--- src/rtl/cpu_pkg.sv ---
// Shared definitions for the accumulator CPU control path.
// Holds opcode and branch-condition encodings, PSR flag positions, IR field
// positions and the sequencer state type.
package cpu_pkg;

  // Opcodes, ir[31:28]
  localparam logic [3:0] OP_NOP    = 4'h0;
  localparam logic [3:0] OP_LOAD   = 4'h1;
  localparam logic [3:0] OP_STORE  = 4'h2;
  localparam logic [3:0] OP_BRANCH = 4'h3;
  localparam logic [3:0] OP_XOR    = 4'h4;
  localparam logic [3:0] OP_ADD    = 4'h5;
  localparam logic [3:0] OP_ROT    = 4'h6;
  localparam logic [3:0] OP_SHIFT  = 4'h7;
  localparam logic [3:0] OP_HALT   = 4'h8;
  localparam logic [3:0] OP_CMP    = 4'h9;

  // Branch condition codes, ir[14:12]
  localparam logic [2:0] BR_ALWAYS = 3'd0;
  localparam logic [2:0] BR_PAR    = 3'd1;
  localparam logic [2:0] BR_EVEN   = 3'd2;
  localparam logic [2:0] BR_CARRY  = 3'd3;
  localparam logic [2:0] BR_NEG    = 3'd4;
  localparam logic [2:0] BR_ZERO   = 3'd5;
  localparam logic [2:0] BR_NCARRY = 3'd6;
  localparam logic [2:0] BR_POS    = 3'd7;

  // PSR flag bit indices
  localparam int unsigned PSR_W = 5;
  localparam int unsigned PSR_C = 0;
  localparam int unsigned PSR_P = 1;
  localparam int unsigned PSR_E = 2;
  localparam int unsigned PSR_N = 3;
  localparam int unsigned PSR_Z = 4;

  // IR field positions
  localparam int unsigned IR_OP_HI  = 31;
  localparam int unsigned IR_OP_LO  = 28;
  localparam int unsigned IR_IMM    = 27;
  localparam int unsigned IR_LDA_HI = 23;
  localparam int unsigned IR_LDA_LO = 12;
  localparam int unsigned IR_BR_HI  = 14;
  localparam int unsigned IR_BR_LO  = 12;
  localparam int unsigned IR_TGT_HI = 11;
  localparam int unsigned IR_TGT_LO = 0;

  typedef enum logic [2:0] {
    StFetch,
    StDecode,
    StMemRd,
    StMemWr,
    StHalted
  } seq_state_t;

endpackage

--- src/rtl/branch_eval.sv ---
// Combinational branch condition resolver.
// Ports:
//   psr_i   - datapath flags (carry, parity, even, negative, zero)
//   code_i  - 3-bit branch condition code
//   taken_o - 1 when the condition holds for psr_i
module branch_eval
  import cpu_pkg::*;
(
  input  logic [PSR_W-1:0] psr_i,
  input  logic [2:0]       code_i,
  output logic             taken_o
);

  always_comb begin
    taken_o = 1'b0;
    unique case (code_i)
      BR_ALWAYS: taken_o = 1'b1;
      BR_PAR:    taken_o = psr_i[PSR_P];
      BR_EVEN:   taken_o = psr_i[PSR_E];
      BR_CARRY:  taken_o = psr_i[PSR_C];
      BR_NEG:    taken_o = psr_i[PSR_N];
      BR_ZERO:   taken_o = psr_i[PSR_Z];
      BR_NCARRY: taken_o = ~psr_i[PSR_C];
      BR_POS:    taken_o = ~psr_i[PSR_N];
    endcase
  end

endmodule

--- src/rtl/cpu_sequencer.sv ---
// Fetch/decode/execute control FSM for the accumulator CPU.
// Owns PC and IR, drives the single req/ack memory port, resolves branches
// and emits one-cycle enables to the datapath.
// Ports:
//   clock, reset            - rising-edge clock, synchronous active-high reset
//   mem_req/we/addr/wdata   - memory request, held stable until mem_ack
//   mem_rdata, mem_ack      - read data and completion from memory
//   ir, pc                  - current instruction and next fetch address
//   psr, st_data            - flags and store operand from the datapath
//   exec_en, ld_en, ld_data - execute pulse, load-writeback pulse and data
//   halted, illegal_op      - halt status and undefined-opcode pulse
module cpu_sequencer
  import cpu_pkg::*;
#(
  parameter int unsigned          ADDR_W   = 12,
  parameter int unsigned          DATA_W   = 32,
  parameter logic [ADDR_W-1:0]    RESET_PC = '0
) (
  input  logic              clock,
  input  logic              reset,
  output logic              mem_req,
  output logic              mem_we,
  output logic [ADDR_W-1:0] mem_addr,
  output logic [DATA_W-1:0] mem_wdata,
  input  logic [DATA_W-1:0] mem_rdata,
  input  logic              mem_ack,
  output logic [DATA_W-1:0] ir,
  output logic [ADDR_W-1:0] pc,
  input  logic [PSR_W-1:0]  psr,
  input  logic [DATA_W-1:0] st_data,
  output logic              exec_en,
  output logic              ld_en,
  output logic [DATA_W-1:0] ld_data,
  output logic              halted,
  output logic              illegal_op
);

  seq_state_t        state_q, state_d;
  logic [ADDR_W-1:0] pc_q, pc_d;
  logic [DATA_W-1:0] ir_q, ir_d;
  logic [DATA_W-1:0] ld_data_q, ld_data_d;
  logic              ld_en_q, ld_en_d;
  logic              br_taken;

  branch_eval u_branch_eval (
    .psr_i   (psr),
    .code_i  (ir_q[IR_BR_HI:IR_BR_LO]),
    .taken_o (br_taken)
  );

  always_ff @(posedge clock) begin
    if (reset) begin
      state_q   <= StFetch;
      pc_q      <= RESET_PC;
      ir_q      <= '0;
      ld_data_q <= '0;
      ld_en_q   <= 1'b0;
    end else begin
      state_q   <= state_d;
      pc_q      <= pc_d;
      ir_q      <= ir_d;
      ld_data_q <= ld_data_d;
      ld_en_q   <= ld_en_d;
    end
  end

  always_comb begin
    state_d    = state_q;
    pc_d       = pc_q;
    ir_d       = ir_q;
    ld_data_d  = ld_data_q;
    ld_en_d    = 1'b0;
    mem_req    = 1'b0;
    mem_we     = 1'b0;
    mem_addr   = pc_q;
    exec_en    = 1'b0;
    illegal_op = 1'b0;

    unique case (state_q)
      StFetch: begin
        mem_req = 1'b1;
        if (mem_ack) begin
          ir_d    = mem_rdata;
          pc_d    = pc_q + ADDR_W'(1);
          state_d = StDecode;
        end
      end

      StDecode: begin
        state_d = StFetch;
        case (ir_q[IR_OP_HI:IR_OP_LO])
          OP_NOP: ;
          OP_LOAD: begin
            // Immediate loads are handled entirely by the datapath.
            if (ir_q[IR_IMM]) exec_en = 1'b1;
            else              state_d = StMemRd;
          end
          OP_STORE:  state_d = StMemWr;
          OP_BRANCH: if (br_taken) pc_d = ADDR_W'(ir_q[IR_TGT_HI:IR_TGT_LO]);
          OP_XOR, OP_ADD, OP_ROT, OP_SHIFT, OP_CMP: exec_en = 1'b1;
          OP_HALT:   state_d = StHalted;
          default:   illegal_op = 1'b1;
        endcase
      end

      StMemRd: begin
        mem_req  = 1'b1;
        mem_addr = ADDR_W'(ir_q[IR_LDA_HI:IR_LDA_LO]);
        if (mem_ack) begin
          ld_data_d = mem_rdata;
          ld_en_d   = 1'b1;
          state_d   = StFetch;
        end
      end

      StMemWr: begin
        mem_req  = 1'b1;
        mem_we   = 1'b1;
        mem_addr = ADDR_W'(ir_q[IR_TGT_HI:IR_TGT_LO]);
        if (mem_ack) state_d = StFetch;
      end

      StHalted: ;

      default: state_d = StFetch;
    endcase

    // Reset aborts any transaction immediately, not at the next edge.
    if (reset) begin
      mem_req    = 1'b0;
      exec_en    = 1'b0;
      illegal_op = 1'b0;
    end
  end

  assign mem_wdata = st_data;
  assign ir        = ir_q;
  assign pc        = pc_q;
  assign ld_data   = ld_data_q;
  assign ld_en     = ld_en_q & ~reset;
  assign halted    = (state_q == StHalted) & ~reset;

endmodule

--- config.mk ---
export PLATFORM = ihp-sg13g2
export DESIGN_NAME = cpu_sequencer
export DESIGN_NICKNAME = d
export VERILOG_FILES = /design/src/rtl/cpu_pkg.sv /design/src/rtl/branch_eval.sv /design/src/rtl/cpu_sequencer.sv
export SDC_FILE = /design/constraint.sdc
export NUM_CORES = 1
export LEC_CHECK = 0
export BUFFER_PORTS_ARGS = -buffer_cell sg13g2_buf_2
export CORE_UTILIZATION = 54
export CTS_CLUSTER_DIAMETER = 50
export DETAILED_ROUTE_END_ITERATION = 16
export PLACE_DENSITY = 0.86
export SYNTH_ARGS = -nofsm -noshare
export SYNTH_HDL_FRONTEND = slang
export SYNTH_HIERARCHICAL = 1
export SYNTH_SLANG_ARGS = --single-unit
--- constraint.sdc ---
create_clock -name clock -period 3.37 [get_ports clock]
set_input_delay 0.337 -clock clock [delete_from_list [all_inputs] [get_ports clock]]
set_output_delay 0.337 -clock clock [all_outputs]
set_load 0.01 [all_outputs]
==> results of run 1 <==
-- per-stage QoR --
stage	setup slack, ps	total power, mW
6_report	1340	2.15
5_1_grt	1170	2.22
4_1_cts	1330	2.15
3_5_place_dp	1690	1.56
3_3_place_gp	1730	1.55
2_1_floorplan	2010	1.49
-- synthesized netlist by cell type, types with 2 or more instances --
cell type | count | area share (%)
buf_4 | 2 | 0.37
nand2_1 | 141 | 13
dfrbpq_1 | 80 | 50
and2_1 | 8 | 0.93
buf_2 | 5 | 0.58
nand3_1 | 6 | 0.70
buf_8 | 4 | 1.2
nor3_1 | 5 | 0.58
mux2_1 | 8 | 1.9
nor2b_1 | 16 | 1.9
a221oi_1 | 3 | 0.56
nand3b_1 | 2 | 0.33
nand2_2 | 2 | 0.28
nor2_1 | 21 | 2.0
buf_1 | 57 | 5.3
a21o_1 | 7 | 1.1
and3_1 | 2 | 0.33
or3_1 | 2 | 0.33
or2_1 | 2 | 0.23
a21oi_2 | 2 | 0.37
nand4_1 | 5 | 0.70
a22oi_1 | 5 | 0.70
a21oi_1 | 95 | 11
o21ai_1 | 16 | 1.9
nand2b_1 | 4 | 0.47
nor4_1 | 3 | 0.42
inv_1 | 7 | 0.49
nor2b_2 | 2 | 0.33
-- worst register-to-register path: stages (launching register included) --
cell and delay, ps:
dfrbpq_1 280, nand2b_1 110, o21ai_1 60, mux4_1 220, nand2_1 80, nor3_1 210, a21oi_2 150, buf_1 160
o21ai_1 130, a21oi_1 90
-- cell type report --
| cell class | instances | share of cell area (%) |
|---|---|---|
| flip-flops and latches | 80 | 40.4 |
| clock buffers | 17 | 4.04 |
| inverters | 8 | 0.580 |
| tie cells | 80 | 5.98 |
| repair buffers | 180 | 15.9 |
| multi-input cells | 361 | 33.1 |
-- path summary, 6_finish.rpt --
check	startpoint	to	slack (ps)
max	state_q[1]	mem_addr[1]	1340
min	reset	ir[2]	140
min reg2reg	ld_data[31]	ld_data[31]	300
max reg2reg	ir[14]	pc[2]	1770
-- power by group through the flow --
| stage | Sequential (mW) | Clock [mW] | Combinational [mW] |
|---|---|---|---|
| floorplan | 1.36 | 0 | 0.126 |
| global placement | 1.36 | 0 | 0.189 |
| detailed placement | 1.37 | 0 | 0.194 |
| CTS | 1.35 | 0.603 | 0.195 |
| global route | 1.36 | 0.643 | 0.218 |
| finish | 1.35 | 0.595 | 0.198 |
-- routing by layer --
layer / GRT usage, % / wire length, um / up-vias
Metal2: 27.4 / 9720 / 1916
Metal5: 0 / 0 / -
Metal3: 15.2 / 7880 / 154
Metal4: 0.648 / 877 / 0
Metal1: - / - / 2095
-- cell families (layout without fill, tap and decap cells) --
family | Yosys count | after routing | synth area share [%]
mux | 9 | 9 | 2.36
buf+inv | 76 | 205 | 8.21
simple gates | 224 | 224 | 23.2
other cells | 1 | 80 | 0.0934
compound gates | 128 | 128 | 15.7
flops | 80 | 80 | 50.4
-- sequential cells by signal (all words and copies together) (netlist names) --
register	count
ir	32
ld_data	32
pc	12
state_q	3
ld_en_q	1
==> out/metrics.cfg, run 1 <==
[place]
placement.io_buffers=133
placement.cell_area_um2=9310
dp_hpwl_mm=15.0
number_of_placed_instances_with_taps_included=709
gp_congestion=0.532

[clock_network]
holdBufCountCts=0
clkLatencyLatePin_ps=330
ctsLongestPathBuffers=2
clock_sink_count=80
postCtsResizedCells=0
cts_htree_levels=4
post-cts-setup-buffers=0
clkSlewWorstSetupHoldPaths_ps=30
root_buffer=buf_4
cts_tree=done
cts_made_buffers=17

[route]
remaining_drc_errors=0
route.detailed.wl_per_inst_um=25.5
detail_route.iter0.violations=348
avgViaCountPerCell=5.74
drt_pre_antenna_iters=4
drt_wl_total_mm=18.5
antenna_left=0
vias=4165

[setup_path]
crit_slowest_cell=dfrbpq_1
path_common_cell=buf_1
cpPeakStageDelay_ps=220
setup.worst_path.start_class=flop
depth_of_the_critical_timing_path_with_buffers_and_inverters_included=8
crit_type=reg -> out
worst-path-buf-inv=5
critPathCaptureType=output pin
crit_required_ps=3030
data_arrival_time_of_the_critical_path_ps=1690
r2r.worst_path.cells=9
worstPathCellList=nor2b_1 -> buf_1 -> buf_1 -> buf_1 -> buf_1 -> nor2_1 -> a21oi_1 -> buf_2
critPathMaxFanout=8
timing.critical_path.max_delay_family=buffers and inverters

[power_and_ir_drop]
power.share.switching_pct=17.8
p_per_area_nw_per_um2=221
power_leakage_nw=315
worst_ir_drop_on_vdd_mv=4.90
p_switching_mw=0.383
pwr-share-seq_pct=63.1
internal_portion_of_total_power_mw=1.76
power.combinational.fraction_pct=9.2
clock_power_share_pct=27.7

[floorplanning]
floorplan.io_pins=198
std_cell_rows=31
tap_cells=0
initial_core_util_pct=55.5
floorplan.die.width_um=155
die_y_extent_um=155
fp.coreArea_um2=14000
dieArea_um2=24000

[sta]
rsz_0062_raised_after_global_routing=false
period_share_pct=60.2
slew_viol_final=0
final_count_of_hold_timing_violations=0
fanout_violations=1
hold-worst-slack_ps=145
max_slew_margin_pct=88.9
timing.clock.skew_ps=2.88
final.setup.tns_ps=0
finalWorstPathRequiredPeriod_ps=2030
worst_pin_slew_ps=278
clock.fmax_mhz=493
setup-violations-final=0

[hold_path]
hold-path-cell-count=2
hp-class=in -> reg

[run]
drv.max_cap_violation_count=0

[yosys]
synthDistinctLibCells=34
synth_top_flop_cell=dfrbpq_1
synth.ff_latch_count=80
synth.cell_area_um2=7770
synth.yosys.seq_area_share_pct=50.4
synth.yosys.warnings=4
syn-mean-instance-area_um2=15.0
syn-instance-count=518

[finish]
fin_area_um2=9710
nets=800
drive_gt1_share_pct=21.8
layout.cells.most_common=nand2_1
n_antenna_cell=0
multi_input_area_um2=3210
nFillCells=714
regArea_um2=3920
finish.utilization_pct=69.3
most-common-layout-cells=141 x nand2_1, 133 x buf_2, 95 x a21oi_1
instances_no_fill=726
area_delta_synth_final_pct=24.8

[outcome]
violated_checks=max-fanout violations
outcome=finished, violations left

[global_routing]
all_layer_global_routing_usage_pct=10.4
initial_antenna_violation_count=0
vias_in_the_first_global_route=4138
grt_first_pass_wirelength_mm=28.2
grt_start_max_net_pins=17
gr-total-overflow=0

No activity file was read; power rests on OpenSTA's default activity.
==> run 2, diff against run 1 <==
- CORE_UTILIZATION: 54 -> 50
- PLACE_DENSITY: 0.86 -> 0.81
- clock period: 3.37 -> 2 ns (I/O delays scaled with it)
==> run 2 against run 1 <==
Compared with the run above:
- the flow still finishes with violations (max-fanout violations)
- register-to-register slack worse by 1400 ps
- first-iteration DRC count is 16% lower
- hold slack worse by 100 ps
- die area is 6.2% higher
- clock-buffer cell count stayed put
- clock power is 70% higher
- global-route usage is 0.22 points lower
- setup slack worse by 1200 ps
- critical endpoint is now mem_addr[4]
==> out/metrics.cfg, run 2 (synthesized netlist as in run 1, its figures left out) <==
[outcome]
outcome=finished, violations left
violated_checks=max-fanout violations

[power_and_ir_drop]
power_leakage_nw=376  ; +19%
worst_ir_drop_on_vdd_mv=9.16  ; +87%
p_per_area_nw_per_um2=373  ; +69%

[floorplanning]
floorplan.io_pins=198  ; unchanged
fp.coreArea_um2=15000  ; +7.4%
tap_cells=0  ; unchanged
dieArea_um2=25500  ; +6.2%
initial_core_util_pct=51.7  ; -3.8 points
floorplan.die.width_um=160  ; +3.0%
die_y_extent_um=160  ; +3.0%
std_cell_rows=32  ; +3.2%

[hold_path]
hp-class=in -> reg

[place]
gp_congestion=0.534  ; +0.47%
dp_hpwl_mm=15.7  ; +4.3%
placement.cell_area_um2=9310  ; about the same
place_worst_setup_slack_ps=457  ; -1230 ps
number_of_placed_instances_with_taps_included=708  ; -0.14%
placement.io_buffers=133  ; unchanged

[route]
metal4RoutedLength_um=811  ; -7.5%
metal2_length_mm=10.3  ; +5.4%
detail_route.iter0.violations=294  ; -16%
antenna_left=0  ; unchanged
drt_wl_total_mm=19.2  ; +4.1%
route.metal3.wl_mm=8.15  ; +3.5%
remaining_drc_errors=0  ; unchanged
drt_pre_antenna_iters=4  ; unchanged
vias=4185  ; +0.48%
top_layer=Metal5
avgViaCountPerCell=5.77  ; +0.62%
route.detailed.wl_per_inst_um=26.5  ; +4.2%

[clock_network]
clkLatencyLatePin_ps=330  ; about the same
cts_tree=done
ctsLongestPathBuffers=2  ; unchanged
postCtsResizedCells=0  ; unchanged
holdBufCountCts=0  ; unchanged
clkSlewWorstSetupHoldPaths_ps=30  ; about the same
clock_sink_count=80  ; unchanged
post-cts-setup-buffers=0  ; unchanged
cts_htree_levels=4  ; unchanged
cts_made_buffers=17  ; unchanged
root_buffer=buf_4

[sta]
final.setup.tns_ps=0  ; unchanged
max_slew_margin_pct=90.1  ; +1.2 points
hold-worst-slack_ps=42.7  ; -102 ps
rsz_0062_raised_after_global_routing=false
fin_ws_ps=140  ; -1200 ps
timing.clock.skew_ps=3.13  ; +0.249 ps
finalWorstPathRequiredPeriod_ps=1860
final_count_of_hold_timing_violations=0  ; unchanged
clock.fmax_mhz=538
setup-violations-final=0  ; unchanged
worst_pin_slew_ps=247  ; -31.0 ps
fanout_violations=1  ; unchanged
slew_viol_final=0  ; unchanged
period_share_pct=93.0

[setup_path]
crit_slowest_cell=dfrbpq_1
worstPathCellList=nor2b_1 -> buf_1 -> buf_2 -> buf_1 -> buf_1 -> a21oi_1 -> buf_2
cpPeakStageDelay_ps=230  ; about the same
data_arrival_time_of_the_critical_path_ps=1660  ; -30 ps
worst-path-buf-inv=5  ; unchanged
crit_type=reg -> out
crit_required_ps=1800  ; -1230 ps
critPathMaxFanout=8  ; unchanged
setup.worst_path.start_class=flop
timing.critical_path.max_delay_family=buffers and inverters
critPathCaptureType=output pin
path_common_cell=buf_1

[finish]
most-common-layout-cells=141 x nand2_1, 134 x buf_2, 95 x a21oi_1
n_antenna_cell=0  ; unchanged
layout.cells.most_common=nand2_1
drive_gt1_share_pct=21.9  ; +0.17 points
instances_no_fill=725  ; -0.14%
area_delta_synth_final_pct=24.8  ; about the same
fin_area_um2=9700  ; about the same
nets=799  ; -0.13%

[global_routing]
all_layer_global_routing_usage_pct=10.2  ; -0.22 points
grt_first_pass_wirelength_mm=29.6  ; +4.9%
vias_in_the_first_global_route=4177  ; +0.94%
grt_start_max_net_pins=17  ; unchanged
gr-total-overflow=0  ; unchanged
initial_antenna_violation_count=0  ; unchanged

[run]
drv.max_cap_violation_count=0  ; unchanged

run 2: cell count changes in the layout (fill, tap and decap cells not counted), sizes merged:
cell  previous run  this run
buf            197       196
run 2: path summary, 6_finish.rpt:
kind / slack (ps) / startpoint / end / cells after the start
worst max-delay path: 140 / state_q[1] / mem_addr[4] / 7
worst min register to register: 290 / ir[26] / ir[26] / 2
worst max register to register: 380 / ir[14] / pc[3] / 9
worst min-delay path: 40 / mem_rdata[26] / ir[26] / 3
run 2: area by class of cell:
| type | instances | area [um2] |
|---|---|---|
| timing repair buffer | 179 | 1540 |
| clock buffer | 17 | 392 |
| inverter | 8 | 56.2 |
| fill | 826 | 5340 |
| multi-input combinational | 361 | 3210 |
| sequential | 80 | 3920 |
| tie | 80 | 581 |
run 2: worst min-delay path, delay by kind of cell:
kind / cells / cell delay (ps)
buf+inv: 1 / 60
compound gates: 1 / 50
simple gates: 1 / 30
run 2: metrics by stage:
stage | utilization (%) | power [mW]
final | 64.5 | 3.62
after global routing | 64.5 | 3.75
after CTS | 64.5 | 3.64
after detailed placement | 61.9 | 2.63
after global placement | 61.9 | 2.62
after floorplan | - | 2.51
run 2: routing by layer:
layer | GRT usage (%) | vias up
Metal3 | 15.0 | 146
Metal1 | - | 2092
Metal4 | 0.302 | 2
Metal2 | 27.1 | 1945
Metal5 | 0 | -
run 2: report_power, final:
group	internal (mW)	total (mW)	switching, mW
Sequential	2.24	2.28	0.0432
Combinational	0.129	0.332	0.203
Clock	0.602	1.01	0.407
Total	2.97	3.62	0.653
==> run 3, diff against run 2 <==
- CORE_UTILIZATION: 50 -> 51
- SYNTH_HIERARCHICAL: 1 -> default
==> run 3 against run 2 <==
Compared with the run above:
- the run still ends with max-fanout violations unresolved
- first-iteration DRC count down 5.1%
- hold slack worse by 5.8 ps
- cell count up 4.4%
- clock power about the same
- clock skew up 2.4 ps
- die area up 2.6%
- non-clock buffer count up 2
- critical path type unchanged
- largest power group unchanged
- highest routed layer unchanged
==> out/metrics.cfg, run 3 <==
[clock_network]
cts_tree=done
cts_made_buffers=17  ; unchanged
clkLatencyLatePin_ps=330  ; about the same
clock_sink_count=80  ; unchanged
root_buffer=buf_4
clkSlewWorstSetupHoldPaths_ps=30  ; about the same
holdBufCountCts=0  ; unchanged
post-cts-setup-buffers=0  ; unchanged
cts_htree_levels=4  ; unchanged
ctsLongestPathBuffers=2  ; unchanged
postCtsResizedCells=0  ; unchanged

[global_routing]
all_layer_global_routing_usage_pct=9.86  ; -0.36 points
initial_antenna_violation_count=0  ; unchanged
grt_first_pass_wirelength_mm=29.5  ; -0.34%
gr-total-overflow=0  ; unchanged
grt_start_max_net_pins=17  ; unchanged
vias_in_the_first_global_route=4423  ; +5.9%

[yosys]
synth_top_flop_cell=dfrbpq_1
synth.ff_latch_count=80  ; unchanged
synth_simple_gate_area_share_pct=22.5  ; -0.69 points
yosys-top-cells-area=dfrbpq_1 48%, nand2_1 13%, a21oi_1 10%
synth.yosys.seq_area_share_pct=47.8  ; -2.6 points
synth-compound-area-share_pct=15.3  ; -0.46 points
synth-xor-area-share_pct=0  ; unchanged
synth.cell_area_um2=8200  ; +5.5%
synthDistinctLibCells=34  ; unchanged
ys_top_cells_by_count=149 x nand2_1, 90 x a21oi_1, 80 x dfrbpq_1
synth_comb_area_leader=simple AND/OR/NAND/NOR gates
syn-mean-instance-area_um2=14.8  ; -1.6%
post_synth_top_area_share_pct=47.8  ; -2.6 points
synth_top_area_cell=dfrbpq_1
post_synth_mux_area_share_pct=5.38  ; +3.0 points
syn-instance-count=555  ; +7.1%
synth.yosys.warnings=1  ; -3
yosys.cell_count.top_type=nand2_1

[setup_path]
crit_slowest_cell=nor2b_1
worstPathCellList=nor2b_1 -> buf_1 -> buf_1 -> buf_1 -> nand2_1 -> o21ai_1 -> buf_2
crit_required_ps=1800  ; about the same
worstReg2RegEnd=pc[5]
critPathCaptureType=output pin
beginning_of_the_worst_register_to_register_path=state_q[0]
r2r.worst_path.cells=7  ; -2
crit_type=reg -> out
r2r_setup_slack_ps=460  ; +80 ps
cpPeakStageDelay_ps=300  ; +70 ps
critPathMaxFanout=8  ; unchanged
worst-path-buf-inv=4  ; -1
setup.worst_path.start_class=flop
path_common_cell=buf_1
timing.critical_path.max_delay_family=buffers and inverters
data_arrival_time_of_the_critical_path_ps=1670  ; about the same

[sta]
worst_pin_slew_ps=434  ; +186 ps
setup-violations-final=0  ; unchanged
slew_viol_final=0  ; unchanged
fanout_violations=1  ; unchanged
clock.fmax_mhz=536  ; -0.26%
final_count_of_hold_timing_violations=0  ; unchanged
max_slew_margin_pct=82.7  ; -7.4 points
timing.clock.skew_ps=5.52  ; +2.39 ps
rsz_0062_raised_after_global_routing=false
finalWorstPathRequiredPeriod_ps=1870  ; +4.86 ps
period_share_pct=93.3  ; +0.24 points
final.setup.tns_ps=0  ; unchanged

[finish]
n_antenna_cell=0  ; unchanged
area_delta_synth_final_pct=23.0
layout.cells.most_common=nand2_1
nets=831  ; +4.0%
finish.utilization_pct=64.0  ; -0.46 points
drive_gt1_share_pct=20.7  ; -1.2 points
most-common-layout-cells=149 x nand2_1, 134 x buf_2, 90 x a21oi_1

[floorplanning]
fp.coreArea_um2=15700  ; +4.7%
floorplan.io_pins=198  ; unchanged
die_y_extent_um=162  ; +1.3%
std_cell_rows=33  ; +3.1%
initial_core_util_pct=52.1  ; +0.37 points
dieArea_um2=26200  ; +2.6%
tap_cells=0  ; unchanged
floorplan.die.width_um=162  ; +1.3%

[route]
antenna_left=0  ; unchanged
vias=4389  ; +4.9%
drt_wl_total_mm=19.3  ; +0.31%
detail_route.iter0.violations=279  ; -5.1%
route.detailed.wl_per_inst_um=25.5  ; -3.9%
metal2_length_mm=9.75  ; -4.9%
route.metal3.wl_mm=8.52  ; +4.5%
avgViaCountPerCell=5.80  ; +0.44%
remaining_drc_errors=0  ; unchanged
drt_pre_antenna_iters=4  ; unchanged
metal4RoutedLength_um=963  ; +19%

[place]
gp_congestion=0.568  ; +6.4%
dp_hpwl_mm=15.7  ; -0.15%
placement.io_buffers=133  ; unchanged

[outcome]
outcome=finished, violations left
violated_checks=max-fanout violations

[power_and_ir_drop]
worst_ir_drop_on_vdd_mv=9.38  ; +2.3%
power_leakage_nw=403  ; +7.2%
totalPowerFinal_mw=3.69  ; +1.9%
p_per_area_nw_per_um2=366  ; -1.9%

[run]
drv.max_cap_violation_count=0  ; unchanged

[hold_path]
timing.hold.worst.start=reset
hp-class=in -> reg
worst_hold_path.endpoint=state_q[1]
hold-path-cell-count=2  ; -1

==> run 3: cell count changes after synthesis, sizes merged, moves of 6 or more <==
cell and change:
nand2 +6, a21oi -7, nor4 +6, mux2 +14
buf +7, nor2b -6, inv +9
==> run 3: cell families after synthesis <==
kind of cell | Yosys count
and+or+nand+nor | 229
AOI/OAI and AO/OA | 130
buffers and inverters | 92
DFF | 80
muxes | 23
other | 1
==> run 3: layer usage <==
metal / track usage [%] / part of all wire, %
Metal2: 24.6 / 51
Metal3: 15.6 / 44
Metal4: 0.295 / 5.0
Metal5: 0 / 0.32
==> run 3: worst reg2reg max path, stage by stage, from the launching register on <==
cell and delay, ps:
dfrbpq_1 230, buf_1 190, nor2b_2 210, nand4_1 270, buf_1 200, a221oi_1 170
o21ai_1 80, a21oi_1 70
==> run 3: through the flow <==
step / area (um2) / setup WS, ps / instances / hold WS (ps)
6_report: 10100 / 135 / 757 / 36.9
5_1_grt: 10100 / 35.1 / 757 / 15.9
4_1_cts: 10100 / 170 / 757 / 29.0
3_5_place_dp: 9690 / 525 / 740 / 292
3_3_place_gp: 9690 / 577 / 740 / 285
2_1_floorplan: 8770 / 765 / 634 / 303
==> run 3: report_power, final <==
part           total [mW]  switching, mW  internal, mW
logic               0.387          0.226         0.161
clock network        1.01          0.408         0.602
registers            2.30         0.0518          2.24
==> run 3: how the worst max path moves through the flow <==
stage / from / end / slack (ps) / cells past startpoint
CTS: state_q[1] / mem_addr[2] / 170 / 7
global placement: state_q[1] / mem_addr[2] / 580 / 7
floorplan: ir[13] / pc[8] / 760 / 6
finish: state_q[1] / mem_addr[2] / 130 / 7
detailed placement: state_q[1] / mem_addr[2] / 520 / 7
global route: state_q[1] / mem_addr[2] / 40 / 7
==> run 3: final cells by class <==
type,instances,area (um2)
timing repair buffer,181,1560
sequential,80,3920
fill,841,5660
tie,80,581
clock buffer,17,392
multi-input combinational,382,3540
inverter,17,98.0
